### config.mk
export PLATFORM = ihp-sg13g2
export DESIGN_NAME = cpu_core_mc
export DESIGN_NICKNAME = d
export VERILOG_FILES = /design/src/rtl/cpu_core_mc.sv
export SDC_FILE = /design/constraint.sdc
export NUM_CORES = 1
export LEC_CHECK = 0
export ABC_AREA = 1
export BUFFER_PORTS_ARGS = -buffer_cell sg13g2_buf_4
export CORE_MARGIN = 20
export CORE_UTILIZATION = 45
export DETAILED_ROUTE_END_ITERATION = 6
export PLACE_DENSITY = 0.67
export REMOVE_ABC_BUFFERS = 1
export SYNTH_ARGS = -nofsm -noshare
export SYNTH_HDL_FRONTEND = slang
export SYNTH_SLANG_ARGS = --single-unit
export TNS_END_PERCENT = 1
### constraint.sdc
create_clock -name clk -period 1.3 [get_ports clk]
set_input_delay 0.13 -clock clk [delete_from_list [all_inputs] [get_ports clk]]
set_output_delay 0.13 -clock clk [all_outputs]
set_load 0.005 [all_outputs]
### src/rtl/cpu_core_mc.sv
// cpu_core_mc: parametrised multi-cycle core with handshaked fetch
// and data ports, memory-mapped GPO, HALT state and retire pulse.
module cpu_core_mc #(
  parameter int DW  = 4,
  parameter int RA  = 3,
  parameter int PCW = 3,
  parameter int IW  = 3*RA+6
) (
  input  logic          clk,
  input  logic          rst_n,
  input  logic          en,
  output logic [PCW-1:0] i_addr,
  input  logic [IW-1:0] i_data,
  input  logic          i_valid,
  output logic          d_req,
  output logic          d_we,
  output logic [DW-2:0] d_addr,
  output logic [DW-1:0] d_wdata,
  input  logic [DW-1:0] d_rdata,
  input  logic          d_ack,
  output logic [DW-1:0] gpo,
  output logic          halted,
  output logic          retired
);

  localparam logic [1:0] S_FETCH = 2'd0;
  localparam logic [1:0] S_EXEC  = 2'd1;
  localparam logic [1:0] S_MEM   = 2'd2;
  localparam logic [1:0] S_HALT  = 2'd3;

  localparam logic [2:0] T_ALU   = 3'd0;
  localparam logic [2:0] T_LOAD  = 3'd1;
  localparam logic [2:0] T_STORE = 3'd2;
  localparam logic [2:0] T_IMM   = 3'd3;
  localparam logic [2:0] T_JUMP  = 3'd4;
  localparam logic [2:0] T_CJUMP = 3'd5;
  localparam logic [2:0] T_HALT  = 3'd6;

  logic [1:0]     state;
  logic [PCW-1:0] pc;
  logic [IW-1:0]  ir;
  logic [DW-1:0]  rf [2**RA];

  logic [2:0]    op;
  logic [RA-1:0] rd;
  logic [RA-1:0] rs2;
  logic [RA-1:0] rs1;
  logic [2:0]    fn;
  logic [DW-1:0] a;
  logic [DW-1:0] b;
  logic [DW-1:0] imm;
  logic [DW-1:0] alu;
  logic          mem_op;
  logic          rf_we;
  logic [DW-1:0] rf_wd;

  assign op  = ir[3*RA+5 -: 3];
  assign rd  = ir[3*RA+2 -: RA];
  assign rs2 = ir[2*RA+2 -: RA];
  assign rs1 = ir[RA+2 -: RA];
  assign fn  = ir[2:0];
  assign a   = rf[rs1];
  assign b   = rf[rs2];
  assign imm = DW'({rs1, fn});

  // Loads and non-GPO stores need the MEM state
  assign mem_op = (op == T_LOAD) ||
                  (op == T_STORE && !a[DW-1]);

  assign i_addr  = pc;
  assign d_req   = (state == S_MEM);
  assign d_we    = d_req && (op == T_STORE);
  assign d_addr  = a[DW-2:0];
  assign d_wdata = b;
  assign halted  = (state == S_HALT);
  assign retired = (state == S_EXEC && !mem_op) ||
                   (state == S_MEM && d_ack);

  // ALU function select
  always_comb begin
    alu = '0;
    unique case (fn)
      3'd0: alu = a + b;
      3'd1: alu = a & b;
      3'd2: alu = a | b;
      3'd3: alu = a ^ b;
      3'd4: alu = ~a;
      3'd5: alu = DW'(a == b);
      3'd6: alu = DW'(a < b);
      3'd7: alu = {a[DW-2:0], 1'b0};
    endcase
  end

  // Register write port source and enable
  always_comb begin
    rf_we = 1'b0;
    rf_wd = alu;
    if (state == S_EXEC && op == T_ALU) begin
      rf_we = 1'b1;
    end else if (state == S_EXEC && op == T_IMM) begin
      rf_we = 1'b1;
      rf_wd = imm;
    end else if (state == S_MEM && d_ack && op == T_LOAD) begin
      rf_we = 1'b1;
      rf_wd = d_rdata;
    end
  end

  // Register file
  always_ff @(posedge clk or negedge rst_n) begin
    if (!rst_n) begin
      for (int i = 0; i < 2**RA; i++) rf[i] <= '0;
    end else if (rf_we) begin
      rf[rd] <= rf_wd;
    end
  end

  // Sequencer: fetch, execute, memory wait, halt
  always_ff @(posedge clk or negedge rst_n) begin
    if (!rst_n) begin
      state <= S_FETCH;
      pc    <= '0;
      ir    <= '0;
      gpo   <= '0;
    end else begin
      unique case (state)
        S_FETCH: begin
          if (en && i_valid) begin
            ir    <= i_data;
            state <= S_EXEC;
          end
        end
        S_EXEC: begin
          state <= S_FETCH;
          case (op)
            T_LOAD:  state <= S_MEM;
            T_STORE: begin
              if (a[DW-1]) begin
                gpo <= b;
                pc  <= pc + PCW'(1);
              end else begin
                state <= S_MEM;
              end
            end
            T_JUMP:  pc <= PCW'(a);
            T_CJUMP: pc <= b[0] ? PCW'(a) : pc + PCW'(1);
            T_HALT:  state <= S_HALT;
            default: pc <= pc + PCW'(1);
          endcase
        end
        S_MEM: begin
          if (d_ack) begin
            pc    <= pc + PCW'(1);
            state <= S_FETCH;
          end
        end
        S_HALT: ;
      endcase
    end
  end

endmodule

==> results.ini, run 1 <==
[sta]
drv_fanout=0
skew_ns=0.0101
period_minus_slack_ns=1.74
setup_tns_ns=-14.08
drv_slew=0
hold_viol=0
tightest_slew_ns=0.321
finalCritPeriodShare_pct=134
timing.fmax_mhz=575
rsz0062_at_grt=true
setup_viol=43
finalWorstSetupSlack_ns=-0.439
slew_headroom_pct=87.2

[power]
p_sw_share_pct=13.5
p_leak_nw=416
peakVddDrop_uv=4110
p_seq_share_pct=76.4
total_power_mw=2.93
combPwrFrac_pct=2.3
power.internal_mw=2.53
p_sw_mw=0.396
power.density_nw_per_um2=322
pwr-share-clk_pct=21.3

[yosys]
synth_xor_area_share_pct=1.47
avgSynthCellArea_sq_um=12.7
synth-simple-area-share_pct=38.5
synth_warnings=1
synth_comb_area_leader=simple AND/OR/NAND/NOR gates
synth_top_cell_by_area=dfrbpq_1
synth_top_area_share_pct=39.7
synth.distinct_cells=31
synth_area_leaders=dfrbpq_1 40%, nand2_1 18%, nand3_1 6.3%
synth_mux_area_share_pct=0.525
synth-seq-cells=56
ys_seq_area_share_pct=39.7
syn-instance-count=543
synthesis.area_sq_um=6910
synth-compound-area-share_pct=8.06

[route]
first_pass_iters=4
drc=0
wl_metal4_um=614
metal3_length_mm=7.17
totalWireLength_mm=16.0
vias=4064
post_drt_wl_per_cell_um=21.9
via_per_inst=5.57
drt_iter0_drc=192
metal2_length_mm=8.17
drt.antenna.violating_nets=0

[die]
die_h_um=164
rows=32
die-area_sq_um=26900
core_sq_um=14900
die_w_um=164
initial_core_util_pct=46.3
boundaryPins=42
n_tap_cell=0

[place]
gp_routability_congestion=0.497
hpwlAfterDp_mm=12.9
port-buffer-count=41
dpl_cell_area_sq_um=8350
dp_cells=700

[setup_path]
cp-end-kind=flop
crit_required_ns=1.41
path_class=flop to flop
worstPathArrival_ns=1.85
cp_max_fo=8
cp-start-kind=flop

[hold_path]
hp-class=input pin to flop

[clock_tree]
cts_buffers=9
clk_path_buf_depth=2
tritoncts=built
clkSinkCount=56
clkTransAtPathRegs_ns=0.06
cts_hold_buf=0
clkLatencyLatePin_ns=0.24
htree_levels=3
root_buffer=buf_4

[run_status]
status=complete, but fails checks
violations=negative setup slack

[cells_and_area]
final_layout_size_suffix_gt1_share_pct=28.2
layout.cells.non_filler=730
nets=756
final_util_pct=61.0
n_antenna_cell=0
final_area_sq_um=9100
syn2layout_area_growth_pct=31.8

[grt]
antenna_found_initial=0
grt_pass1_wl_mm=25.4
grt_max_degree=9
track_usage_pct=8.23
grt.overflow.total=0
grt_pass1_vias=4145

[flow_run]
cap_violations=0

worst paths after layout:
path / from / to / slack, ns / cells past startpoint
min in group asynchronous: rst_n / ir[14] / 0.11 / 1
setup reg to reg: ir[5] / rf[9] / -0.44 / 16
hold reg to reg: ir[9] / ir[9] / 0.32 / 2
hold / removal: i_data[0] / ir[0] / 0.07 / 3
setup / recovery: ir[5] / rf[9] / -0.44 / 16
max in group asynchronous: rst_n / rf[7] / 0.75 / 3
flip-flops by register name (all words and copies together) (netlist names):
register / cells
rf: 32
ir: 15
gpo: 4
i_addr: 3
state: 2
synthesized netlist by cell type:
library cell  number
nor4_1             1
nor3_1             7
a21oi_2            2
a22oi_1            3
a21oi_1           40
inv_8              1
buf_8              3
xor2_1             1
nand4_1            3
nand3_1           48
nand2b_1           7
nor2_1            47
nor2_2             3
and2_1             3
nor3_2             8
inv_2              3
mux2_1             2
nor4_2             1
buf_16             4
buf_4              1
nor2b_1            2
a221oi_1           1
nand2_2           22
buf_2              4
buf_1              8
inv_1             69
o21ai_1           13
inv_4              3
nand2_1          171
xnor2_1            6
dfrbpq_1          56
critical path: stages (launching register included):
cell	delay [ns]
dfrbpq_2	0.24
buf_8	0.10
buf_16	0.07
nand2_1	0.05
nand3_1	0.06
nand2_1	0.06
nand2_1	0.05
nand2_2	0.07
nand2_2	0.06
buf_2	0.09
inv_4	0.03
buf_1	0.06
a22oi_1	0.07
nand4_1	0.19
a22oi_1	0.20
buf_8	0.14
a21oi_1	0.06
cells in the final DEF (no fill, tap or decap), types with 2 or more instances in the layout:
cell type and count:
inv_1 65, dfrbpq_2 4, a21oi_1 32, inv_4 4, inv_2 6, nor3_2 9, nand2_2 63, buf_4 52
buf_16 2, nor3_1 6, buf_2 26, buf_1 108, nand3_1 48, mux2_1 2, nor2_1 44, buf_8 19
a22oi_1 3, dfrbpq_1 52, nand4_1 3, nor2_2 6, nand2b_1 7, nor4_2 2, o21ai_1 13, a21oi_2 10
nand2_1 130, xnor2_1 6, and2_1 2
power by group through the flow:
stage	combinational, mW	sequential, mW	clock (mW)
5_1_grt	0.0739	2.23	0.712
2_1_floorplan	0.00121	2.27	0
6_report	0.0686	2.24	0.622
3_5_place_dp	0.0698	2.27	0
3_3_place_gp	0.0677	2.27	0
4_1_cts	0.0698	2.24	0.650
metal layers:
metal	share of wire (%)	GRT usage (%)	vias to the layer above
Metal2	51	20.7	1834
Metal1	-	-	2117
Metal5	0.28	0	-
Metal3	45	13.1	107
Metal4	3.8	0	6
through the flow:
stage               hold slack, ns  setup WS, ns
floorplan                    0.227        -0.217
global placement             0.291        -0.420
detailed placement           0.298        -0.508
CTS                         0.0488        -0.383
global route                0.0325        -0.533
finish                      0.0650        -0.439
cell families after synthesis:
| kind of cell | Yosys count |
|---|---|
| XOR/XNOR | 7 |
| flip-flops | 56 |
| multiplexers | 2 |
| AO/OA/AOI/OAI | 59 |
| AND/OR/NAND/NOR | 323 |
| buffers and inverters | 96 |
area by class of cell:
type / count / area, sq um
timing repair buffer: 198 / 2180
fill: 862 / 5820
inverter: 76 / 459
multi-input combinational: 391 / 3580
clock buffer: 9 / 131
sequential: 56 / 2750
what timing repair did:
item,4_1_cts,5_1_grt
setup endpoints to repair,48,48
pin swaps,20,23
setup buffers,16,6
gates resized for setup,37,56
No activity file was read; power rests on OpenSTA's default activity.
==> run 2: changes to the inputs <==
--- a/config.mk
+++ b/config.mk
@@ -10,6 +10,7 @@
 export CORE_MARGIN = 20
 export CORE_UTILIZATION = 45
 export DETAILED_ROUTE_END_ITERATION = 6
+export GPL_TIMING_DRIVEN = 0
 export PLACE_DENSITY = 0.67
 export REMOVE_ABC_BUFFERS = 1
 export SYNTH_ARGS = -nofsm -noshare
==> run 2 against run 1 <==
Compared with the run above:
- the flow still finishes with violations (negative setup slack)
- cell area down 9.8%
- clock-buffer cell count unchanged
- routed wire length down 1.3%
- critical path depth up 4
- sequential power about the same
- clock power up 2%
- via count down 7.0%
- sequential share of layout area up 3.3 points
- cell count down 13%
- critical endpoint is now rf[6]
==> results.ini, run 2 (synthesis gave the netlist of run 1 again) <==
[run_status]
status=complete, but fails checks  ; unchanged
violations=negative setup slack  ; unchanged

[grt]
grt_max_degree=9  ; unchanged
antenna_found_initial=0  ; unchanged
use_metal4_pct=0.154  ; was 0%
grt_pass1_vias=3742  ; was 4145
grt_use_metal2_pct=19.4  ; was 20.7%
track_usage_pct=7.94  ; was 8.23%
grt_busiest_layer=Metal2  ; unchanged
grtUsagemetal3_pct=12.9  ; was 13.1%
grt.overflow.total=0  ; unchanged
grt_pass1_wl_mm=24.3  ; was 25.4 mm

[route]
first_pass_iters=4  ; unchanged
metal3_length_mm=7.06  ; was 7.17 mm
drt.antenna.violating_nets=0  ; unchanged
drc=0  ; unchanged
drt_iter0_drc=193  ; was 192
post_drt_wl_per_cell_um=24.9  ; was 21.9 um
wl_metal4_um=832  ; was 614 um
totalWireLength_mm=15.8  ; was 16.0 mm
metal2_length_mm=7.86  ; was 8.17 mm
vias=3781  ; was 4064
via_per_inst=5.96  ; was 5.57

[setup_path]
cpMaxStageDelayCell=dfrbpq_2  ; unchanged
cp-start-kind=flop  ; unchanged
cp-end-kind=flop  ; unchanged
rrSetupSlack_ns=-0.52  ; was -0.44 ns
crit_required_ns=1.41  ; about the same
crit_buf_inv=7  ; was 6
critical-path-max-stage-delay_ns=0.21  ; was 0.24 ns
path_class=flop to flop  ; unchanged
path_delay_family=simple AND/OR/NAND/NOR gates  ; unchanged
path_common_cell=nand2_1  ; unchanged
cp_max_fo=8  ; unchanged
worstPathCellList=buf_8 -> buf_16 -> inv_8 -> buf_16 -> buf_16 -> nand2_2 -> nand3_1 -> nand2_1 -> nand2_1 -> nand2_2 -> nand2_2 -> inv_2 -> a21oi_2 -> xnor2_1 -> o21ai_1 -> nand2_1 -> nand2_2 -> buf_8 -> nand2_1 -> nand2_1  ; was buf_8 -> buf_16 -> nand2_1 -> nand3_1 -> nand2_1 -> nand2_1 -> nand2_2 -> nand2_2 -> buf_2 -> inv_4 -> buf_1 -> a22oi_1 -> nand4_1 -> a22oi_1 -> buf_8 -> a21oi_1
worstPathArrival_ns=1.93  ; was 1.85 ns

[sta]
drv_slew=0  ; unchanged
drv_fanout=0  ; unchanged
finalCritPeriodShare_pct=140  ; was 134%
skew_ns=0.0162  ; was 0.0101 ns
tightest_slew_ns=0.530  ; was 0.321 ns
rsz0062_at_grt=true  ; unchanged
setup_viol=45  ; was 43
timing.fmax_mhz=551  ; was 575 MHz
hold_viol=0  ; unchanged
holdWs_ns=0.0518  ; was 0.0650 ns
period_minus_slack_ns=1.82  ; was 1.74 ns
finalWorstSetupSlack_ns=-0.515  ; was -0.439 ns
setup_tns_ns=-16.87  ; was -14.08 ns
slew_headroom_pct=78.8  ; was 87.2%

[power]
pwr-share-clk_pct=21.5  ; was 21.3%
combPwrFrac_pct=2.3  ; about the same
p_seq_share_pct=76.1  ; was 76.4%
p_sw_mw=0.408  ; was 0.396 mW
power.density_nw_per_um2=358  ; was 322 nW/um^2
peakVddDrop_uv=6200  ; was 4110 uV
power.internal_mw=2.53  ; about the same
p_sw_share_pct=13.9  ; was 13.5%
total_power_mw=2.94  ; was 2.93 mW
p_leak_nw=468  ; was 416 nW

[clock_tree]
clkSinkCount=56  ; unchanged
cts_buffers=9  ; unchanged
tritoncts=built  ; unchanged
clkLatencyLatePin_ns=0.24  ; about the same
clkTransAtPathRegs_ns=0.07  ; was 0.06 ns
clk_path_buf_depth=2  ; unchanged
root_buffer=buf_4  ; unchanged
cts_hold_buf=0  ; unchanged
htree_levels=3  ; unchanged

[flow_run]
cap_violations=0  ; unchanged

[die]
initial_core_util_pct=46.3  ; unchanged
die-area_sq_um=26900  ; unchanged
die_h_um=164  ; unchanged
boundaryPins=42  ; unchanged
core_sq_um=14900  ; unchanged
die_w_um=164  ; unchanged
rows=32  ; unchanged
n_tap_cell=0  ; unchanged

[place]
hpwlAfterDp_mm=11.6  ; was 12.9 mm
pre_cts_slack_ns=-1.15  ; was -0.508 ns
gp_routability_congestion=0.491  ; was 0.497
port-buffer-count=41  ; unchanged
dp_cells=592  ; was 700

[cells_and_area]
syn2layout_area_growth_pct=18.9  ; was 31.8%
reg.largest.list=rf x32, ir x15, gpo x4  ; unchanged
final_layout_size_suffix_gt1_share_pct=25.7  ; was 28.2%
layout_commonest_cell=nand2_1  ; unchanged
layout.cells.non_filler=634  ; was 730
largest_reg_flops=32  ; unchanged
top_register=rf  ; unchanged
final_cell_mix=132 x nand2_1, 65 x inv_1, 61 x nand2_2  ; was 130 x nand2_1, 108 x buf_1, 65 x inv_1
n_antenna_cell=0  ; unchanged
nets=660  ; was 756

[hold_path]
hp-class=input pin to flop  ; unchanged

## run 2: worst paths after layout
| path | start | end | cells past startpoint |
|---|---|---|---|
| worst min register to register | rf[23] | rf[23] | 2 |
| worst min-delay path | i_data[1] | ir[1] | 3 |
| worst max register to register | ir[8] | rf[6] | 20 |
| max in group asynchronous | rst_n | ir[11] | 4 |
| worst max-delay path | ir[8] | rf[6] | 20 |
| min in group asynchronous | rst_n | i_addr[2] | 2 |
## run 2: final cells by class
type                    count  area [sq um]
multi-input cells         391          3510
flip-flops and latches     56          2750
fillers                   875          6710
inverters                  76           466
clock buffers               9           131
repair buffers            102          1350
## run 2: worst register-to-register path, stage by stage (launching register included)
cell and delay, ns:
dfrbpq_2 0.21, buf_8 0.08, buf_16 0.07, inv_8 0.02, buf_16 0.07, buf_16 0.07, nand2_2 0.03, nand3_1 0.10
nand2_1 0.08, nand2_1 0.08, nand2_2 0.06, nand2_2 0.09, inv_2 0.05, a21oi_2 0.04, xnor2_1 0.11, o21ai_1 0.14
nand2_1 0.10, nand2_2 0.05, buf_8 0.11, nand2_1 0.07, nand2_1 0.06
## run 2: metal layers
layer   vias to the layer above  part of all wire, %
Metal1                     1924                    -
Metal2                     1709                   50
Metal3                      144                   45
Metal4                        4                  5.3
Metal5                        -                 0.20
## run 2: what timing repair did
action	4_1_cts	5_1_grt
resized for setup	51	32
endpoints found under the hold margin	0	0
pin swaps	18	14
setup endpoints to repair	48	48
setup buffers	34	1
cloned	0	0
## run 2: power groups by stage
stage	Combinational (mW)	Clock (mW)	Sequential, mW
floorplan	0.00121	0	2.27
global placement	0.0605	0	2.27
detailed placement	0.0697	0	2.27
CTS	0.0700	0.654	2.24
global route	0.0740	0.712	2.23
finish	0.0688	0.633	2.24
## run 2: stage by stage
step	area [sq um]	utilization (%)
floorplan	6540	-
global placement	7140	47.8
detailed placement	7340	49.2
CTS	8060	54.0
global route	8210	55.0
finish	8210	55.0
==> run 3: changes to the inputs <==
--- a/config.mk
+++ b/config.mk
@@ -7,11 +7,14 @@
 export LEC_CHECK = 0
 export ABC_AREA = 1
 export BUFFER_PORTS_ARGS = -buffer_cell sg13g2_buf_4
+export CELL_PAD_IN_SITES_DETAIL_PLACEMENT = 1
+export CELL_PAD_IN_SITES_GLOBAL_PLACEMENT = 2
 export CORE_MARGIN = 20
-export CORE_UTILIZATION = 45
+export CORE_UTILIZATION = 33
 export DETAILED_ROUTE_END_ITERATION = 6
 export GPL_TIMING_DRIVEN = 0
-export PLACE_DENSITY = 0.67
+export PLACE_DENSITY_LB_ADDON = 0.1
+export RECOVER_POWER = 50
 export REMOVE_ABC_BUFFERS = 1
 export SYNTH_ARGS = -nofsm -noshare
 export SYNTH_HDL_FRONTEND = slang
==> run 3 against run 2 <==
Compared with the run above:
- die area is 27% higher
- via count is 1.5% lower
- highest routed layer unchanged
- utilization fell by 13 points
- clock skew down 0.013 ns
- the run still ends with negative setup slack unresolved
- clock-buffer cell count unchanged
- flip-flop and latch count did not move
==> results.ini, run 3 (synthesis gave the netlist of run 1 again) <==
[run_status]
violations=negative setup slack  ; unchanged
status=complete, but fails checks  ; unchanged

[cells_and_area]
layout_commonest_cell=nand2_1  ; unchanged
nets=676  ; was 660
final_layout_size_suffix_gt1_share_pct=24.0  ; was 25.7%
seqCellArea_sq_um=2750  ; about the same
n_antenna_cell=0  ; unchanged
nFillCells=1512  ; was 875
syn2layout_area_growth_pct=22.3  ; was 18.9%
top_register=rf  ; unchanged
final_cell_mix=147 x nand2_1, 63 x inv_1, 52 x dfrbpq_1  ; was 132 x nand2_1, 65 x inv_1, 61 x nand2_2
reg.largest.list=rf x32, ir x15, gpo x4  ; unchanged
largest_reg_flops=32  ; unchanged
multi_input_area_sq_um=3460  ; was 3510 sq um

[clock_tree]
clkSinkCount=56  ; unchanged
cts_hold_buf=0  ; unchanged
htree_levels=3  ; unchanged
root_buffer=buf_8  ; was buf_4
clkLatencyLatePin_ns=0.18  ; was 0.24 ns
clkTransAtPathRegs_ns=0.03  ; was 0.07 ns
cts_buffers=9  ; unchanged
tritoncts=built  ; unchanged
clk_path_buf_depth=2  ; unchanged

[setup_path]
crit_buf_inv=7  ; unchanged
critical-path-max-stage-delay_ns=0.21  ; about the same
cp-start-kind=flop  ; unchanged
crit_required_ns=1.37  ; was 1.41 ns
worstPathArrival_ns=1.80  ; was 1.93 ns
path_common_cell=nand2_2  ; was nand2_1
worstPathCellList=buf_8 -> inv_8 -> buf_16 -> buf_1 -> nand2_2 -> nand3_1 -> nand2_2 -> nand2_2 -> nand2_2 -> xnor2_1 -> buf_2 -> inv_2 -> a21oi_2 -> nand2_2 -> nand2_2 -> nand2_2 -> nand2_2 -> nand2_2 -> nand2_2 -> buf_4 -> nand2_1 -> nand2_1  ; was buf_8 -> buf_16 -> inv_8 -> buf_16 -> buf_16 -> nand2_2 -> nand3_1 -> nand2_1 -> nand2_1 -> nand2_2 -> nand2_2 -> inv_2 -> a21oi_2 -> xnor2_1 -> o21ai_1 -> nand2_1 -> nand2_2 -> buf_8 -> nand2_1 -> nand2_1
cp_max_fo=7  ; was 8
path_delay_family=simple AND/OR/NAND/NOR gates  ; unchanged
path_class=flop to flop  ; unchanged
cpMaxStageDelayCell=dfrbpq_2  ; unchanged
cp-end-kind=flop  ; unchanged

[hold_path]
hp-class=input pin to flop  ; unchanged

[route]
vias=3723  ; was 3781
drt.antenna.violating_nets=0  ; unchanged
metal3_length_mm=8.32  ; was 7.06 mm
via_per_inst=5.73  ; was 5.96
drt_iter0_drc=137  ; was 193
post_drt_wl_per_cell_um=27.5  ; was 24.9 um
wl_metal4_um=435  ; was 832 um
first_pass_iters=4  ; unchanged
drc=0  ; unchanged
metal2_length_mm=9.11  ; was 7.86 mm
totalWireLength_mm=17.9  ; was 15.8 mm

[sta]
setup_viol=43  ; was 45
drv_fanout=0  ; unchanged
finalWorstSetupSlack_ns=-0.434  ; was -0.515 ns
tightest_slew_ns=0.373  ; was 0.530 ns
finalCritPeriodShare_pct=133  ; was 140%
setup_tns_ns=-13.73  ; was -16.87 ns
holdWs_ns=0.124  ; was 0.0518 ns
slew_headroom_pct=85.1  ; was 78.8%
skew_ns=0.00368  ; was 0.0162 ns
hold_viol=0  ; unchanged
period_minus_slack_ns=1.73  ; was 1.82 ns
drv_slew=0  ; unchanged
rsz0062_at_grt=true  ; unchanged
timing.fmax_mhz=577  ; was 551 MHz

[die]
die_h_um=185  ; was 164 um
core_sq_um=20200  ; was 14900 sq um
die_w_um=185  ; was 164 um
die-area_sq_um=34100  ; was 26900 sq um
boundaryPins=42  ; unchanged
initial_core_util_pct=34.2  ; was 46.3%
n_tap_cell=0  ; unchanged
rows=37  ; was 32

[place]
pre_cts_slack_ns=-1.20  ; was -1.15 ns
gp_routability_congestion=0.486  ; was 0.491
hpwlAfterDp_mm=13.8  ; was 11.6 mm
port-buffer-count=41  ; unchanged

[grt]
grt_max_degree=9  ; unchanged
antenna_found_initial=0  ; unchanged
grt_pass1_vias=3991  ; was 3742
grt_pass1_wl_mm=27.7  ; was 24.3 mm
track_usage_pct=7.31  ; was 7.94%
grt.overflow.total=0  ; unchanged

[power]
power.internal_mw=2.79  ; was 2.53 mW
peakVddDrop_uv=10200  ; was 6200 uV
p_seq_share_pct=68.8  ; was 76.1%
pwr-share-clk_pct=29.0  ; was 21.5%
p_sw_share_pct=14.4  ; was 13.9%
power.density_nw_per_um2=387  ; was 358 nW/um^2
combPwrFrac_pct=2.1  ; was 2.3%
p_sw_mw=0.471  ; was 0.408 mW
p_leak_nw=723  ; was 468 nW

[flow_run]
cap_violations=0  ; unchanged

-- run 3: cell types whose count changed in the layout (fill, tap and decap cells not counted), sizes merged --
cell         previous run  this run
buf                   111       118
dlygate4sd2             0         9
-- run 3: cell type report --
| type | count | share of cell area, % |
|---|---|---|
| clock buffer | 9 | 2.51 |
| inverter | 76 | 5.52 |
| multi-input combinational | 391 | 41.0 |
| sequential | 56 | 32.6 |
| timing repair buffer | 118 | 18.4 |
-- run 3: worst paths after layout --
check | start | to | slack [ns] | depth (start not counted)
worst max-delay path | ir[8] | rf[0] | -0.43 | 22
worst max register to register | ir[8] | rf[0] | -0.43 | 22
worst min-delay path | i_data[13] | ir[13] | 0.12 | 3
max in group asynchronous | rst_n | rf[15] | 0.13 | 5
worst min register to register | rf[4] | rf[4] | 0.29 | 2
min in group asynchronous | rst_n | rf[0] | 0.41 | 2
-- run 3: routing by layer --
metal	global-route usage, %	vias up	part of all wire (%)
Metal1	-	1957	-
Metal2	17.4	1708	51
Metal3	12.4	56	47
Metal4	0	2	2.4
Metal5	0	-	0.022
-- run 3: repair_timing --
action                                 4_1_cts  5_1_grt
pin swaps                                   26       22
cloned                                       0        0
gates resized for setup                     66       20
setup endpoints to repair                   53       57
endpoints found under the hold margin        0        0
setup buffers                               32       19
-- run 3: stage by stage --
stage / cells / utilization [%] / total power [mW] / area [sq um]
6_report: 650 / 41.8 / 3.27 / 8440
5_1_grt: 650 / 41.8 / 3.35 / 8440
4_1_cts: 631 / 40.5 / 3.29 / 8170
3_5_place_dp: 592 / 36.3 / 2.34 / 7340
3_3_place_gp: 564 / 35.3 / 2.33 / 7140
2_1_floorplan: 523 / - / 2.27 / 6540
-- run 3: power groups by stage --
stage | Combinational, mW | Clock [mW] | Sequential (mW)
floorplan | 0.00121 | 0 | 2.27
global route | 0.0756 | 1.03 | 2.25
finish | 0.0697 | 0.949 | 2.25
global placement | 0.0628 | 0 | 2.27
CTS | 0.0719 | 0.975 | 2.25
detailed placement | 0.0715 | 0 | 2.27
-- run 3: tightest hold or removal path, cell delays in order --
cell     delay, ns
buf_4         0.06
nor2_1        0.05
a21oi_1       0.03
